`config.mk`:
```
export PLATFORM = asap7
export DESIGN_NAME = dcmac_0_ts_context_mem_v3_flat
export DESIGN_NICKNAME = d
export VERILOG_FILES = /design/src/rtl/dcmac_0_ts_context_mem_v3_if.sv /design/src/rtl/dcmac_0_ts_context_mem_v3.sv /design/src/flat_wrapper.sv
export SDC_FILE = /design/constraint.sdc
export NUM_CORES = 1
export LEC_CHECK = 0
export BUFFER_PORTS_ARGS = -buffer_cell BUFx2_ASAP7_75t_R
export CAP_MARGIN = 0
export CELL_PAD_IN_SITES_DETAIL_PLACEMENT = 0
export CELL_PAD_IN_SITES_GLOBAL_PLACEMENT = 1
export CORE_MARGIN = 3
export CORE_UTILIZATION = 53
export CORNER = WC
export CTS_BUF_LIST = BUFx2_ASAP7_75t_R BUFx4_ASAP7_75t_R BUFx8_ASAP7_75t_R
export CTS_CLUSTER_DIAMETER = 15
export CTS_CLUSTER_SIZE = 8
export DETAILED_ROUTE_END_ITERATION = 6
export HOLD_SLACK_MARGIN = 6.0
export PLACE_DENSITY = 0.84
export SETUP_SLACK_MARGIN = 10.0
export SLEW_MARGIN = 5
export SYNTH_ARGS = -nofsm -noshare
export SYNTH_HDL_FRONTEND = slang
export SYNTH_SLANG_ARGS = --single-unit
```
`constraint.sdc`:
```
# times in ps, capacitances in fF
create_clock -name clk -period 630 [get_ports clk]
set_input_delay 31.5 -clock clk [delete_from_list [all_inputs] [get_ports clk]]
set_output_delay 31.5 -clock clk [all_outputs]
set_load 2 [all_outputs]
```
`src/rtl/dcmac_0_ts_context_mem_v3_if.sv`:
```
// Request/response bundle for the DCMAC TS per-channel context store.
// DCMAC_TS_CTX_PARITY_EN adds the o_par_err response bit.
interface dcmac_0_ts_context_mem_v3_if #(
  parameter int ID_W = 3,
  parameter int DW   = 32
);
  logic            ts_rst;
  logic [ID_W-1:0] i_rd_id;
  logic            i_rd_vld;
  logic [ID_W-1:0] i_wr_id;
  logic            i_wr_ena;
  logic [DW-1:0]   i_wr_dat;
  logic [DW-1:0]   o_dat;
  logic            o_vld;
  logic            o_init;
  logic            o_wr_drop;
`ifdef DCMAC_TS_CTX_PARITY_EN
  logic            o_par_err;
`endif

  modport master (
    output ts_rst, i_rd_id, i_rd_vld, i_wr_id, i_wr_ena, i_wr_dat,
    input  o_dat, o_vld, o_init, o_wr_drop
`ifdef DCMAC_TS_CTX_PARITY_EN
    , input o_par_err
`endif
  );

  modport slave (
    input  ts_rst, i_rd_id, i_rd_vld, i_wr_id, i_wr_ena, i_wr_dat,
    output o_dat, o_vld, o_init, o_wr_drop
`ifdef DCMAC_TS_CTX_PARITY_EN
    , output o_par_err
`endif
  );
endinterface

```
`src/rtl/dcmac_0_ts_context_mem_v3.sv`:
```
// Per-channel timestamp context store: init sweep, write-first reads, overwrite/accumulate.
// Optional even parity per entry with DCMAC_TS_CTX_PARITY_EN.
module dcmac_0_ts_context_mem_v3 #(
  parameter int            NUM_ID     = 6,
  parameter int            DW         = 32,
  parameter logic [DW-1:0] INIT_VALUE = '0,
  parameter int            RD_LAT     = 1,
  parameter int            MODE       = 0,
  localparam int           ID_W       = (NUM_ID > 1) ? $clog2(NUM_ID) : 1
) (
  input logic clk,
  input logic rst,
  dcmac_0_ts_context_mem_v3_if.slave bus
);
`ifdef DCMAC_TS_CTX_PARITY_EN
  localparam int MW = DW + 1;
`else
  localparam int MW = DW;
`endif

  typedef enum logic {ST_SWEEP, ST_RUN} state_t;

  state_t          r_state;
  logic            r_init;
  logic [ID_W-1:0] r_ptr;
  logic [MW-1:0]   r_mem [NUM_ID];
  logic            r_wr_drop;
  logic            r_s1_vld;
  logic [DW-1:0]   r_s1_dat;

  logic          w_rd_in, w_wr_in, w_same_id, w_ts_hit, w_wr_ok, w_drop;
  logic [DW-1:0] w_wr_old, w_wr_val, w_rd_dat;
  logic [MW-1:0] w_rd_mem;
  logic [NUM_ID-1:0] w_we;
  logic [MW-1:0]     w_wd [NUM_ID];

  function automatic logic [MW-1:0] f_enc(input logic [DW-1:0] d);
`ifdef DCMAC_TS_CTX_PARITY_EN
    return {^d, d};
`else
    return d;
`endif
  endfunction

  assign w_rd_in   = 32'(bus.i_rd_id) < NUM_ID;
  assign w_wr_in   = 32'(bus.i_wr_id) < NUM_ID;
  assign w_same_id = bus.i_rd_id == bus.i_wr_id;
  assign w_ts_hit  = bus.ts_rst && !r_init && w_rd_in;
  // ts_rst owns the entry when both target the same ID
  assign w_wr_ok   = bus.i_wr_ena && !r_init && w_wr_in && !(bus.ts_rst && w_same_id);
  assign w_drop    = (bus.i_wr_ena && !w_wr_ok) || (bus.ts_rst && r_init);
  assign w_wr_old  = w_wr_in ? r_mem[bus.i_wr_id][DW-1:0] : '0;
  assign w_wr_val  = (MODE == 1) ? w_wr_old + bus.i_wr_dat : bus.i_wr_dat;
  assign w_rd_mem  = w_rd_in ? r_mem[bus.i_rd_id] : '0;

  generate
    for (genvar gi = 0; gi < NUM_ID; gi++) begin : g_ent
      logic w_sw_hit, w_ts_ent, w_wr_ent;
      assign w_sw_hit = r_init && (32'(r_ptr) == gi);
      assign w_ts_ent = w_ts_hit && (32'(bus.i_rd_id) == gi);
      assign w_wr_ent = w_wr_ok && (32'(bus.i_wr_id) == gi);
      assign w_we[gi] = w_sw_hit || w_ts_ent || w_wr_ent;
      assign w_wd[gi] = (r_init || w_ts_ent) ? f_enc(INIT_VALUE) : f_enc(w_wr_val);
    end
  endgenerate

  always_ff @(posedge clk) begin
    for (int k = 0; k < NUM_ID; k++) begin
      if (w_we[k]) r_mem[k] <= w_wd[k];
    end
  end

  // Same-cycle updates are folded in so the read reflects its own issue cycle
  assign w_rd_dat = (r_init || !w_rd_in || w_ts_hit) ? INIT_VALUE :
                    (w_wr_ok && w_same_id)          ? w_wr_val   : w_rd_mem[DW-1:0];

  always_ff @(posedge clk or posedge rst) begin
    if (rst) begin
      r_state <= ST_SWEEP;
      r_init  <= 1'b1;
      r_ptr   <= '0;
    end else begin
      case (r_state)
        ST_SWEEP: begin
          if (32'(r_ptr) == NUM_ID - 1) begin
            r_state <= ST_RUN;
            r_init  <= 1'b0;
            r_ptr   <= '0;
          end else begin
            r_ptr <= r_ptr + 1'b1;
          end
        end
        default: r_init <= 1'b0;
      endcase
    end
  end

  always_ff @(posedge clk or posedge rst) begin
    if (rst) begin
      r_wr_drop <= 1'b0;
      r_s1_vld  <= 1'b0;
      r_s1_dat  <= '0;
    end else begin
      r_wr_drop <= w_drop;
      r_s1_vld  <= bus.i_rd_vld;
      if (bus.i_rd_vld) r_s1_dat <= w_rd_dat;
    end
  end

  assign bus.o_init    = r_init;
  assign bus.o_wr_drop = r_wr_drop;

`ifdef DCMAC_TS_CTX_PARITY_EN
  logic w_rd_fwd, w_rd_perr, r_s1_perr;
  assign w_rd_fwd  = r_init || !w_rd_in || w_ts_hit || (w_wr_ok && w_same_id);
  assign w_rd_perr = !w_rd_fwd && (^w_rd_mem);

  always_ff @(posedge clk or posedge rst) begin
    if (rst) r_s1_perr <= 1'b0;
    else     r_s1_perr <= bus.i_rd_vld && w_rd_perr;
  end
`endif

  generate
    if (RD_LAT == 2) begin : g_lat2
      logic          r_s2_vld;
      logic [DW-1:0] r_s2_dat;
      always_ff @(posedge clk or posedge rst) begin
        if (rst) begin
          r_s2_vld <= 1'b0;
          r_s2_dat <= '0;
        end else begin
          r_s2_vld <= r_s1_vld;
          if (r_s1_vld) r_s2_dat <= r_s1_dat;
        end
      end
      assign bus.o_vld = r_s2_vld;
      assign bus.o_dat = r_s2_dat;
`ifdef DCMAC_TS_CTX_PARITY_EN
      logic r_s2_perr;
      always_ff @(posedge clk or posedge rst) begin
        if (rst) r_s2_perr <= 1'b0;
        else     r_s2_perr <= r_s1_perr;
      end
      assign bus.o_par_err = r_s2_perr;
`endif
    end else begin : g_lat1
      assign bus.o_vld = r_s1_vld;
      assign bus.o_dat = r_s1_dat;
`ifdef DCMAC_TS_CTX_PARITY_EN
      assign bus.o_par_err = r_s1_perr;
`endif
    end
  endgenerate
endmodule

```
`src/flat_wrapper.sv`:
```
// flat-port wrapper written by rule: the top's interface ports become plain ports
module dcmac_0_ts_context_mem_v3_flat 
#(
  parameter int            NUM_ID     = 6,
  parameter int            DW         = 32,
  parameter logic [DW-1:0] INIT_VALUE = '0,
  parameter int            RD_LAT     = 1,
  parameter int            MODE       = 0,
  localparam int           ID_W       = (NUM_ID > 1) ? $clog2(NUM_ID) : 1
)
  (clk, rst, bus_ts_rst, bus_i_rd_id, bus_i_rd_vld, bus_i_wr_id, bus_i_wr_ena, bus_i_wr_dat, bus_o_dat, bus_o_vld, bus_o_init, bus_o_wr_drop);
  dcmac_0_ts_context_mem_v3_if #(.ID_W(3), .DW(DW)) bus_i ();
  input logic clk;
  input logic rst;
  input wire logic [$bits(bus_i.ts_rst)-1:0] bus_ts_rst;
  input wire logic [$bits(bus_i.i_rd_id)-1:0] bus_i_rd_id;
  input wire logic [$bits(bus_i.i_rd_vld)-1:0] bus_i_rd_vld;
  input wire logic [$bits(bus_i.i_wr_id)-1:0] bus_i_wr_id;
  input wire logic [$bits(bus_i.i_wr_ena)-1:0] bus_i_wr_ena;
  input wire logic [$bits(bus_i.i_wr_dat)-1:0] bus_i_wr_dat;
  output wire logic [$bits(bus_i.o_dat)-1:0] bus_o_dat;
  output wire logic [$bits(bus_i.o_vld)-1:0] bus_o_vld;
  output wire logic [$bits(bus_i.o_init)-1:0] bus_o_init;
  output wire logic [$bits(bus_i.o_wr_drop)-1:0] bus_o_wr_drop;
  assign bus_i.ts_rst = bus_ts_rst;
  assign bus_i.i_rd_id = bus_i_rd_id;
  assign bus_i.i_rd_vld = bus_i_rd_vld;
  assign bus_i.i_wr_id = bus_i_wr_id;
  assign bus_i.i_wr_ena = bus_i_wr_ena;
  assign bus_i.i_wr_dat = bus_i_wr_dat;
  assign bus_o_dat = bus_i.o_dat;
  assign bus_o_vld = bus_i.o_vld;
  assign bus_o_init = bus_i.o_init;
  assign bus_o_wr_drop = bus_i.o_wr_drop;
  dcmac_0_ts_context_mem_v3 #(.NUM_ID(NUM_ID), .DW(DW), .INIT_VALUE(INIT_VALUE), .RD_LAT(RD_LAT), .MODE(MODE)) u_core (.clk(clk), .rst(rst), .bus(bus_i));
endmodule
```
Word level (Yosys, flattened, before mapping)
Memory sizes are Yosys's and may differ from the RTL's. Cells that the tools add are included. W data, S select, Z words.

Memories kept: 1. Memory bits (writable): 192. Register bits: 39.

Magnitude comparators: 2. Equal/unequal tests: 16. $add $sub $neg: 1. Reduce and logical (&&, ||, !) cells: 56. Muxes and demuxes: 26.

Memory list: u_core.r_mem (depth 6, bits a word 32, read ports 1, clocked after Yosys merged registers in 0, write ports 6, RTL line dcmac_0_ts_context_mem_v3.sv:26) `logic [MW-1:0] r_mem [NUM_ID];`.

Operators with widths (number): $mux W32 (9); $logic_and A1 B1 Y1 (27); $logic_or A1 B1 Y1 (21); $eq A3 B2 Y1 const B (6); $eq A3 B3 Y1 const B (6); $mux W1 (16); $eq A3 B1 Y1 const B (3); $logic_not A3 Y1 (3); $lt A3 B3 Y1 const B (2); $logic_not A1 Y1 (4); $add A3 B1 Y3 const B (1); $eq A3 B3 Y1 (1); $mux W3 (1); $reduce_bool A2 Y1 (1).

Logic depth before layout (Yosys ltp)
Gate-level depths: netlist of the first run.

Depth after elaboration: 8. Depth in mapped cells: 8.

Worst setup path after synthesis of the first run
OpenSTA, ideal clock, no wires.

Path type: reg-to-reg. Start: register u_core.r_init (netlist: u_core.bus.o_init). End: memory u_core.r_mem[4][16] (netlist name). Data required time: 600.0 ps. Buffers on the path: 4. Clock period less this slack: 412.6 ps. Library setup time: 30.0 ps. Arrival: 382.6 ps. Setup slack: 217.4 ps. Stages on the path, launching flop included: 8. Cell sequence: DFFASRHQNx1 > BUFx8 > BUFx3 > BUFx2 > BUFx2 > NAND2x1 > OR3x1 > NAND2x1.

RTL lines: start, declared (RTL line dcmac_0_ts_context_mem_v3.sv:24) `logic r_init;`; start signal, assigned (RTL line dcmac_0_ts_context_mem_v3.sv:80) `r_init <= 1'b1;`; start signal, assigned (RTL line dcmac_0_ts_context_mem_v3.sv:87) `r_init <= 1'b0;`; start signal, assigned (RTL line dcmac_0_ts_context_mem_v3.sv:93) `default: r_init <= 1'b0;`; end, declared (RTL line dcmac_0_ts_context_mem_v3.sv:26).

==> results.txt, run 1 <==
The flow ran to the end, and the final reports show no timing, DRC or antenna violations. DFFHQNx1 takes more of the synthesized area than any other cell. In this run the critical register-to-register path is captured at u_core.r_mem[3][2].

The fmax came out at 1750 MHz. The startpoint of the lowest-slack register-to-register path is u_core.bus.o_init. The number of failing hold endpoints at the final stage came out at 0. Once placement finished, the instance area stood at 184 um^2.

The count of input and output buffers came out at 77. After synthesis the cells add up to ~180 um^2. The final routed wire length divided by cell count came out at 2.85 um. The total global-route track usage came out at 0.0979. The worst setup slack after layout came out at 58.1 ps. The post-route setup TNS is 0 ps. The die is 24.4 um wide. The final wirelength is approximately 5 mm. The number of slew-limit violations in the final report is 0. Setup repair after global routing left no endpoint under its margin. TritonCTS created 34 clock buffers.

The count of unresolved DRC violations after routing is 0. After synthesis, the netlist uses 40 different library cells. The count of nets left with antenna violations after detail routing is 0.

The die footprint is 596 um^2. The endpoint arrival time on the critical path came out at 694 ps. The share of cells above drive strength 1 came out at 0.316.

The HPWL after detailed placement came out at 2.97 mm. The number of setup buffers added after CTS came out at 0. The setup-violating endpoint count in the final report is 0. Averaged over all synthesized cells, the footprint is around 0.12 um^2. The total clock sinks is 231. The sequential cell area came out at 70.8 um^2. The starting DRC count in detailed routing came out at 354.

The fraction of registers with async set/reset came out at 0.169. The placer congestion estimate is ~0.57. The number of max-cap violations came out at 0. TritonCTS built the clock tree. STA classifies the critical path startpoint as a flip-flop.

The initial utilization of the core area, before any placement, comes to 0.541. The share of synthesized area occupied by flip-flops and latches came out at 0.394. The placeable core area is 332 um^2. The antenna diode count is 0. The via count of the first global-routing pass is between 10k and 15k.

The filler cell count in the final layout is 1830. Summing over every cut layer, the via total after detailed routing is 14.5k. The tightest min-delay check is of the input port to flip-flop type.

The maximum fanout encountered on the critical timing path is 17. The number of nets at the end of the flow is 1651. The number of top-level pins is 78. The worst hold path passes through 4 cells. The maximum number of buffers from clock root to sink is 3. The insertion delay to the later sink of the worst-skew pair is about 130 ps. The final period utilization is 0.908. The final non-filler cell total is 1759. Entering global routing, the biggest net connects 48 pins. The layout overhead on the synthesized area is 10.6%. The clock arrives with 8.47 ps of skew.

The total power density per cell area is 4910 mW/mm^2. The worst-case reg-to-reg path depth is 6. The finished cells cover 199 um^2. The slew at the pin with the worst max-slew slack is 248 ps. The pre-CTS setup slack came out at between 70 and 80 ps. At the worst endpoint, the required time is about 750 ps. The CTS root buffer is BUFx4.

The area fraction of the dominant cell type after synthesis is 0.312. In the final layout, the multi-input gates occupy 92.9 um^2. In this run, synthesis produced a sequential element count of 231. The initialized floorplan defines 67 standard-cell rows.

STA classifies the critical path endpoint as a flip-flop. The remaining global-route overflow is 0. By instance count, the leading cell after synthesis is DFFHQNx1. By count the netlist is led by DFFHQNx1, AO21x1, OR3x1. The worst setup path is of the flip-flop to flip-flop kind. After synthesis, the cell types taking the most area are DFFHQNx1, DFFASRHQNx1, AO21x1. The clock transition at the registers of the reported paths came out at 21 ps.

The vias per cell is ~8. The largest voltage drop on the vdd net came out at 1.48 mV. The first-pass GRT wire length is 7.36 mm. Headroom to the max-slew limit came out at 0.226. The floorplan die height came out at 24.4 um. The number of instances resized during post-cts repair came out at 0.

Including well taps, the total number of placed cells is 1598. Synthesis produced a netlist whose cell count is 1439. For this design the static power due to leakage is 2270 nW. Yosys printed 3 warnings. The level count of the clock H-tree came out at 2.

In this run the most critical hold path is launched from bus_i_wr_dat[2]. Counting I/O delays and the setup requirement, the final critical path takes 572 ps. The first detailed-routing pass took 4 iterations. Among all flip-flop cells after synthesis, the most frequent one is DFFHQNx1. The worst reg-to-reg setup slack came out at 58 ps.

The destination of the worst hold path is u_core.bus.o_dat[2].
==> worst max-delay path by stage <==
stage / start / cells after the start / endpoint
2_1_floorplan: u_core.bus.o_init / 7 / u_core.r_mem[4][16]
3_3_place_gp: u_core.bus.o_init / 6 / u_core.r_mem[3][30]
3_5_place_dp: u_core.bus.o_init / 6 / u_core.r_mem[3][2]
4_1_cts: u_core.bus.o_init / 6 / u_core.r_mem[3][7]
5_1_grt: u_core.bus.o_init / 6 / u_core.r_mem[3][1]
6_report: u_core.bus.o_init / 6 / u_core.r_mem[3][2]
==> flip-flops by register name, summed over array words and instances (netlist names) <==
| register | cells |
|---|---|
| u_core.r_mem | 192 |
| u_core.r_ptr | 3 |
| u_core.bus.o_vld | 1 |
| u_core.r_state | 1 |
| u_core.bus.o_dat | 32 |
| u_core.bus.o_wr_drop | 1 |
| u_core.bus.o_init | 1 |
==> layout make-up <==
type / count / area share
clock inverter: 1 / 0.000367
tie: 39 / 0.00859
timing repair buffer: 229 / 0.0871
inverter: 112 / 0.0252
tap: 134 / 0.0197
multi-input combinational: 961 / 0.468
sequential: 231 / 0.356
clock buffer: 52 / 0.0352
==> layer usage <==
layer / GRT usage / share of wire / wire, um / vias up
M1: - / - / - / 5266
M2: 0.235 / 0.36 / 1810 / 7886
M6: 0 / 0 / 0 / 0
M4: 0.0287 / 0.15 / 749 / 112
M5: 0.0173 / 0.025 / 124 / 0
M3: 0.193 / 0.46 / 2330 / 1199
M7: 0 / 0 / 0 / -
==> kinds of logic after synthesis <==
| group | synth area share |
|---|---|
| other | 0.000243 |
| buffers and inverters | 0.0891 |
| AND/OR/NAND/NOR | 0.307 |
| AO/OA/AOI/OAI | 0.207 |
| flip-flops | 0.394 |
| XOR/XNOR | 0.00357 |
==> cells in the final DEF (no fill, tap or decap), types with 6 or more instances in the layout <==
master	instances
AND2x2	79
BUFx3	10
INVx1	106
OR2x2	14
AND4x1	45
AND5x1	6
DFFASRHQNx1	39
DFFHQNx1	192
AO21x1	153
OR3x1	148
OR4x1	6
AND3x1	125
BUFx2	228
TIEHIx1	39
NOR2x1	37
OA21x2	51
OAI22x1	32
NAND2x1	144
AO21x2	33
OAI21x1	32
BUFx8	30
AO222x2	29
==> where the power goes <==
part | leakage, nW | internal [mW] | switching, mW
Clock | 124 | 0.157 | 0.124
Sequential | 637 | 0.425 | 0.0362
Combinational | 1510 | 0.126 | 0.104
==> repair_timing <==
item	4_1_cts	5_1_grt
hold buffers	101	7
endpoints found under the hold margin	246	7
endpoints found under the setup margin	0	0
==> critical path, stage by stage, from the launching register on <==
cell and delay, ps:
DFFASRHQNx1 146, BUFx2 91, AND5x1 81, NAND2x2 23, NAND2x2 82, BUFx2 98
OAI21x1 26
==> stage by stage <==
stage	hold WS [ps]	power, mW	util
after floorplan	12.6	0.656	-
after global placement	45.4	0.688	0.553
after detailed placement	45.6	0.690	0.553
after CTS	6.33	0.972	0.597
after global routing	6.33	1.00	0.598
final	12.5	0.975	0.598
(Power assumes the default switching activity.)
==> run 2: changes to the inputs <==
Settings changed: CORE_MARGIN 3 to 1.5.
==> run 2 against run 1 <==
Net effect: cell count is 0.23% higher; register-to-register slack improved by 21 ps; routed wire length fell by 4.8%; sequential share of layout area shrank 0.065 points; combinational power hardly changed.
==> results.txt, run 2 (synthesis results as in run 1) <==
The flow ran to the end, and the final reports show no timing, DRC or antenna violations. From synthesis to final layout, the design area changed by 10.8%. Data on the critical path is required at its endpoint by 753 ps.

Setup repair after global routing left no endpoint under its margin. Dividing the detail-routed wire length by the instance count gives 2.71 um. The via count of the first global-routing pass is around 12k. The endpoint identified for the worst register-to-register timing path is u_core.bus.o_dat[30]. Leaving out fill and tap cells, the most frequent cell in the layout is BUFx2.

STA classifies the critical path endpoint as a flip-flop. The count of input and output buffers is 77. The placer congestion estimate came out at 0.570. The count of nets left with antenna violations after detail routing came out at 0.

The slew at the pin with the worst max-slew slack is 252 ps. The repair_antennas step left the layout with diodes totalling 0. Summed over all layers, the global routing overflow is 0. The filler cell count in the final layout came out at around 1.8k.

The number of top-level pins came out at between 70 and 80. TritonCTS built the clock tree. The routed layout has approximately 14k vias. The signal on the critical path passes through NAND2x1 -> AO21x1 -> OR5x2 -> AND2x2 -> AO222x2 -> BUFx2. The reported leakage power came out at 2280 nW. The final period utilization is 0.874. In the layout the commonest cells are BUFx2, DFFHQNx1, AO21x1.

The total clock sinks came out at 231. The placeable core area is 332 um^2. The row count is between 60 and 70. The total power density per cell area is 4900 mW/mm^2.

The number of slew-limit violations in the final report came out at 0. The number of max-cap violations came out at 0. The worst hold path terminates at u_core.bus.o_vld. The largest incremental delay on the critical path is 135 ps.

Hold timing on the final database bottoms out at a slack of between 10 and 15 ps. The endpoint arrival time on the critical path came out at 674 ps. The insertion delay to the later sink of the worst-skew pair came out at approximately 140 ps. Entering global routing, the biggest net connects 44 pins. The post-route setup TNS came out at 0 ps. The critical path is of the flip-flop to flip-flop type. The floorplan die height is between 20 and 25 um. The number of failing hold endpoints at the final stage came out at 0. The number of nets at the end of the flow is 1655. The register with the most flip-flops in the layout has 192 of them.

The vias per cell came out at a little over 8. Headroom to the max-slew limit came out at 0.213. The maximum fanout encountered on the critical timing path came out at 30. The final period demand of the worst path came out at 551 ps. The die footprint is ~460 um^2. The number of iterations in the first detailed-routing pass is 4. Clock tree synthesis selected as its root buffer the cell BUFx4. The share of cells above drive strength 1 came out at 0.317.

The end-of-flow core utilization is 0.599. The HPWL after detailed placement is 2.86 mm. The number of buffers added by the clock tree synthesis step is 34. The min-delay analysis places its worst path in the category input port to flip-flop. The H-tree was split into 2 levels.

The initial utilization of the core area, before any placement, comes to 0.541. The register bank with the most flops is u_core.r_mem. The startpoint identified for the worst hold timing path is bus_i_rd_vld. The worst setup path is launched from a flip-flop. Clock-pin slew was measured on the worst setup and hold paths at 21 ps. The die width is ~21 um.

The worst-case reg-to-reg path depth is 6. The starting DRC count in detailed routing came out at approximately 320. The maximum number of buffers from clock root to sink is 3.

The final setup skew is 10.5 ps. In the routed design, unresolved DRC markers number 0. The first-pass GRT wire length came out at 7.08 mm.

The final wirelength is 4.78 mm. The total global-route track usage came out at 0.122. The largest voltage drop on the vdd net came out at 1.65 mV. The cell with the largest stage delay on the worst path is DFFASRHQNx1. Counting instances, the worst hold path has a depth of 5. After clock tree synthesis, the setup repair step added 0 buffers.

Timing would allow up to 1820 MHz. In this run the critical register-to-register path is launched from u_core.bus.o_init. Setup violations remaining at the end of the flow were counted as 0.

The worst reg-to-reg setup slack came out at 79 ps.
## run 2: timing repair
item / 4_1_cts / 5_1_grt
endpoints found under the hold margin: 246 / 6
hold buffers: 103 / 6
gates resized for setup: 0 / 0
setup endpoints to repair: 0 / 0
## run 2: routing by layer
metal	vias up	GRT usage	wire, um
M7	-	0	0
M6	0	0	0
M5	0	0.0168	85
M4	100	0.0326	681
M3	1139	0.238	2190
M2	7664	0.308	1820
M1	5274	-	-
## run 2: power by group
part,internal (mW),switching (mW)
sequential,0.425,0.0368
combinational,0.126,0.103
clock,0.157,0.125
total,0.709,0.265
## run 2: worst max-delay path by stage
| stage | endpoint | slack [ps] | cells past startpoint | from |
|---|---|---|---|---|
| final | u_core.bus.o_dat[30] | 79 | 6 | u_core.bus.o_init |
| after floorplan | u_core.r_mem[4][16] | 217 | 7 | u_core.bus.o_init |
| after global placement | u_core.r_mem[1][5] | 107 | 7 | bus_i_rd_id[0] |
| after global routing | u_core.bus.o_dat[30] | 65 | 6 | u_core.bus.o_init |
| after CTS | u_core.bus.o_dat[24] | 85 | 6 | u_core.bus.o_init |
| after detailed placement | u_core.r_mem[1][6] | 100 | 7 | bus_i_rd_id[0] |
## run 2: cell type report
cell class | instances | area [um^2] | share of cell area
clock buffers | 52 | 7.00 | 0.0352
clock inverters | 1 | 0.0729 | 0.000366
inverters | 112 | 5.00 | 0.0251
multi-input cells | 961 | 92.9 | 0.467
flip-flops and latches | 231 | 70.8 | 0.356
well taps | 134 | 3.91 | 0.0196
tie cells | 39 | 1.71 | 0.00857
repair buffers | 233 | 17.7 | 0.0888
## run 2: worst max-delay path: cells and delay by family, from the launching register on
family | cells | cell delay, ps
and+or+nand+nor | 3 | 229
buffers and inverters | 1 | 31
AOI/OAI and AO/OA | 2 | 132
DFF | 1 | 135
## run 2: through the flow
stage	cell area (um^2)	setup slack, ps	instances	total power, mW
floorplan	181	217	1477	0.656
global placement	184	107	1601	0.688
detailed placement	184	100	1601	0.690
CTS	199	85.5	1757	0.973
global route	199	65.2	1763	1.00
finish	199	79.3	1763	0.976
==> run 3: changes to the inputs <==
Settings changed: CELL_PAD_IN_SITES_DETAIL_PLACEMENT 0 to unset, CELL_PAD_IN_SITES_GLOBAL_PLACEMENT 1 to unset, PLACE_DENSITY 0.84 to 0.78.
Clock period 630 ps to 520 ps, I/O delays scaled along.
==> run 3 against run 2 <==
Net effect: via count increased by 1.8%; first-iteration DRC count increased by 5.7%; die area unchanged; clock power increased by 23%; register-to-register slack got worse by 41 ps.
==> results.txt, run 3 (synthesis results as in run 1) <==
The vias per cell is 8.13. The post-route cell area came out at 201 um^2. The number of setup buffers added after CTS came out at 0. The number of failing hold endpoints at the final stage is 0. The post-route setup TNS came out at 0 ps. The placeable core area came out at 332 um^2. Traced cell by cell, the critical path runs through NAND2x1 -> OR4x2 -> AO21x2 -> OR3x1 -> NAND2x1. The placed instances occupy a cell area of 185 um^2. The largest incremental delay on the critical path is 128 ps. The total overflow left after global routing is 0.

Across every metal layer, demand over resource in global routing totals 0.121. The endpoint arrival time on the critical path is 591 ps. The final routed wire length divided by cell count is 2.65 um.

The count of unresolved DRC violations after routing came out at 0. The CTS tree is done. The worst setup path is captured at a flip-flop. The final setup skew came out at between 10 and 15 ps. Across the run, the number of max-cap violations was 0. The worst hold path belongs to the class input port to asynchronous set/reset pin.

The largest voltage drop on the vdd net is 1.88 mV. The number of nets at the end of the flow came out at 1667. The level count of the clock H-tree came out at 2.

The flow ran to the end, and the final reports show no timing, DRC or antenna violations. The fmax is just over 2000 MHz. In this run the critical register-to-register path is captured at u_core.r_mem[4][31]. In the layout the commonest cells are BUFx2, DFFHQNx1, AO21x1. The final wirelength is between 4 and 5 mm.

The count of input and output buffers came out at between 70 and 80. The setup-violating endpoint count in the final report is 0. The maximum number of buffers from clock root to sink is 3. The total power density per cell area is slightly below 6000 mW/mm^2. The starting DRC count in detailed routing is 336. Data on the critical path is required at its endpoint by between 600 and 700 ps. The die width is 21.4 um. The final period utilization came out at 0.926. The via count of the first global-routing pass came out at ~13k. The worst slew margin relative to its limit is 0.227. For the worst-skew pair, the clock arrives at the later sink with an insertion delay of 135 ps.

The HPWL after detailed placement is between 2 and 3 mm. The CTS root buffer is BUFx4. Setup repair after global routing left no endpoint under its margin. The count of nets left with antenna violations after detail routing came out at 0. The number of buffer and inverter stages on the critical path is 0. For this configuration, the core starts out at a cell density of 0.541. The layout overhead on the synthesized area came out at 11.8%.

The number of iterations in the first detailed-routing pass is 4. The final period demand of the worst path came out at 482 ps. ~80 I/O pins were placed. Measured in cells, the most critical reg-to-reg path has a length of 5. In this run the critical register-to-register path is launched from u_core.bus.o_init.

The total clock sinks came out at about 230. Total power for the finished layout comes to 1.19 mW. The die footprint is roughly 460 um^2. The reported leakage power came out at 2320 nW.

The slowest stage of the critical path belongs to the cell DFFASRHQNx1. Across all layers, the routed design uses between 10k and 15k vias. The end-of-flow core utilization came out at 0.605. The filler cell count in the final layout came out at 1717. Along the worst path, the maximum fanout reaches 32. The maximum number of pins on one net before global-route repair came out at 40. Among cell families on the critical path, the largest total delay comes from simple AND/OR/NAND/NOR gates.

The setup path with the least slack is of type flip-flop to flip-flop. The first global-routing pass estimated about 7.1 mm of wire. The worst reg-to-reg setup slack came out at 38 ps. After clock tree synthesis, the clock-pin slew on the worst setup and hold paths is 21 ps. The post-route worst hold slack is around 11 ps. STA classifies the critical path startpoint as a flip-flop. The register with the most flip-flops in the layout has 192 of them. The library cell used most frequently in the layout, excluding fill and tap cells, is BUFx2.

The row count came out at 67. The number of slew-limit violations in the final report was 0. The floorplan die height is 21.4 um. The antenna diode count is 0. The cell with the most instances on the worst path is NAND2x1. The placer congestion estimate came out at around 0.57. The slew at the pin with the worst max-slew slack came out at 247 ps. The number of clock buffers added by TritonCTS is 34. Of the cells placed in the final design, the portion with a size suffix greater than 1 is 0.322. The register bank with the most flops is u_core.r_mem.
## run 3: cell count changes in the layout (fill, tap and decap cells not counted), sizes merged
cell,change
INV,-1
BUF,+13
## run 3: area by class of cell
type | instances | area (um^2) | share of cell area
Clock buffer | 53 | 7.28 | 0.0362
Inverter | 112 | 5.00 | 0.0249
Multi-Input combinational cell | 961 | 92.9 | 0.463
Sequential cell | 231 | 70.8 | 0.352
Tap cell | 134 | 3.91 | 0.0195
Tie cell | 39 | 1.71 | 0.00850
Timing Repair Buffer | 245 | 19.2 | 0.0956
## run 3: worst max path at each step
| stage | from | end | slack, ps | cells after the start |
|---|---|---|---|---|
| 2_1_floorplan | u_core.bus.o_init | u_core.r_mem[4][16] | 107 | 7 |
| 3_3_place_gp | u_core.bus.o_init | u_core.bus.o_dat[0] | 33 | 5 |
| 3_5_place_dp | u_core.bus.o_init | u_core.bus.o_dat[1] | 25 | 5 |
| 4_1_cts | u_core.bus.o_init | u_core.bus.o_dat[24] | 17 | 5 |
| 5_1_grt | u_core.bus.o_init | u_core.r_mem[4][31] | 25 | 5 |
| 6_report | u_core.bus.o_init | u_core.r_mem[4][31] | 38 | 5 |
## run 3: what timing repair did
action,4_1_cts,5_1_grt
gates resized for setup,0,2
endpoints found under the setup margin,0,29
hold buffers,110,1
hold endpoints to repair,251,1
## run 3: per-stage QoR
| step | instances | setup slack, ps |
|---|---|---|
| 6_report | 1775 | 38.4 |
| 5_1_grt | 1775 | 25.2 |
| 4_1_cts | 1774 | 17.5 |
| 3_5_place_dp | 1611 | 25.3 |
| 3_3_place_gp | 1611 | 32.9 |
| 2_1_floorplan | 1477 | 107 |
## run 3: report_power, final
group	switching, mW	internal [mW]	leakage [nW]
Combinational	0.125	0.153	1550
Clock	0.148	0.198	129
Sequential	0.0442	0.515	637
## run 3: worst reg2reg max path, stage delays in order (launching register included)
cell	delay, ps
DFFASRHQNx1	128
NAND2x1	35
OR4x2	72
AO21x2	111
OR3x1	87
NAND2x1	23
## run 3: routing by layer
layer | wire length [um] | vias up | track usage
M3 | 2220 | 1361 | 0.242
M2 | 1530 | 7620 | 0.287
M5 | 124 | 0 | 0.0226
M4 | 823 | 155 | 0.0363
M1 | - | 5298 | -
M6 | 0 | 0 | 0
M7 | 0 | - | 0
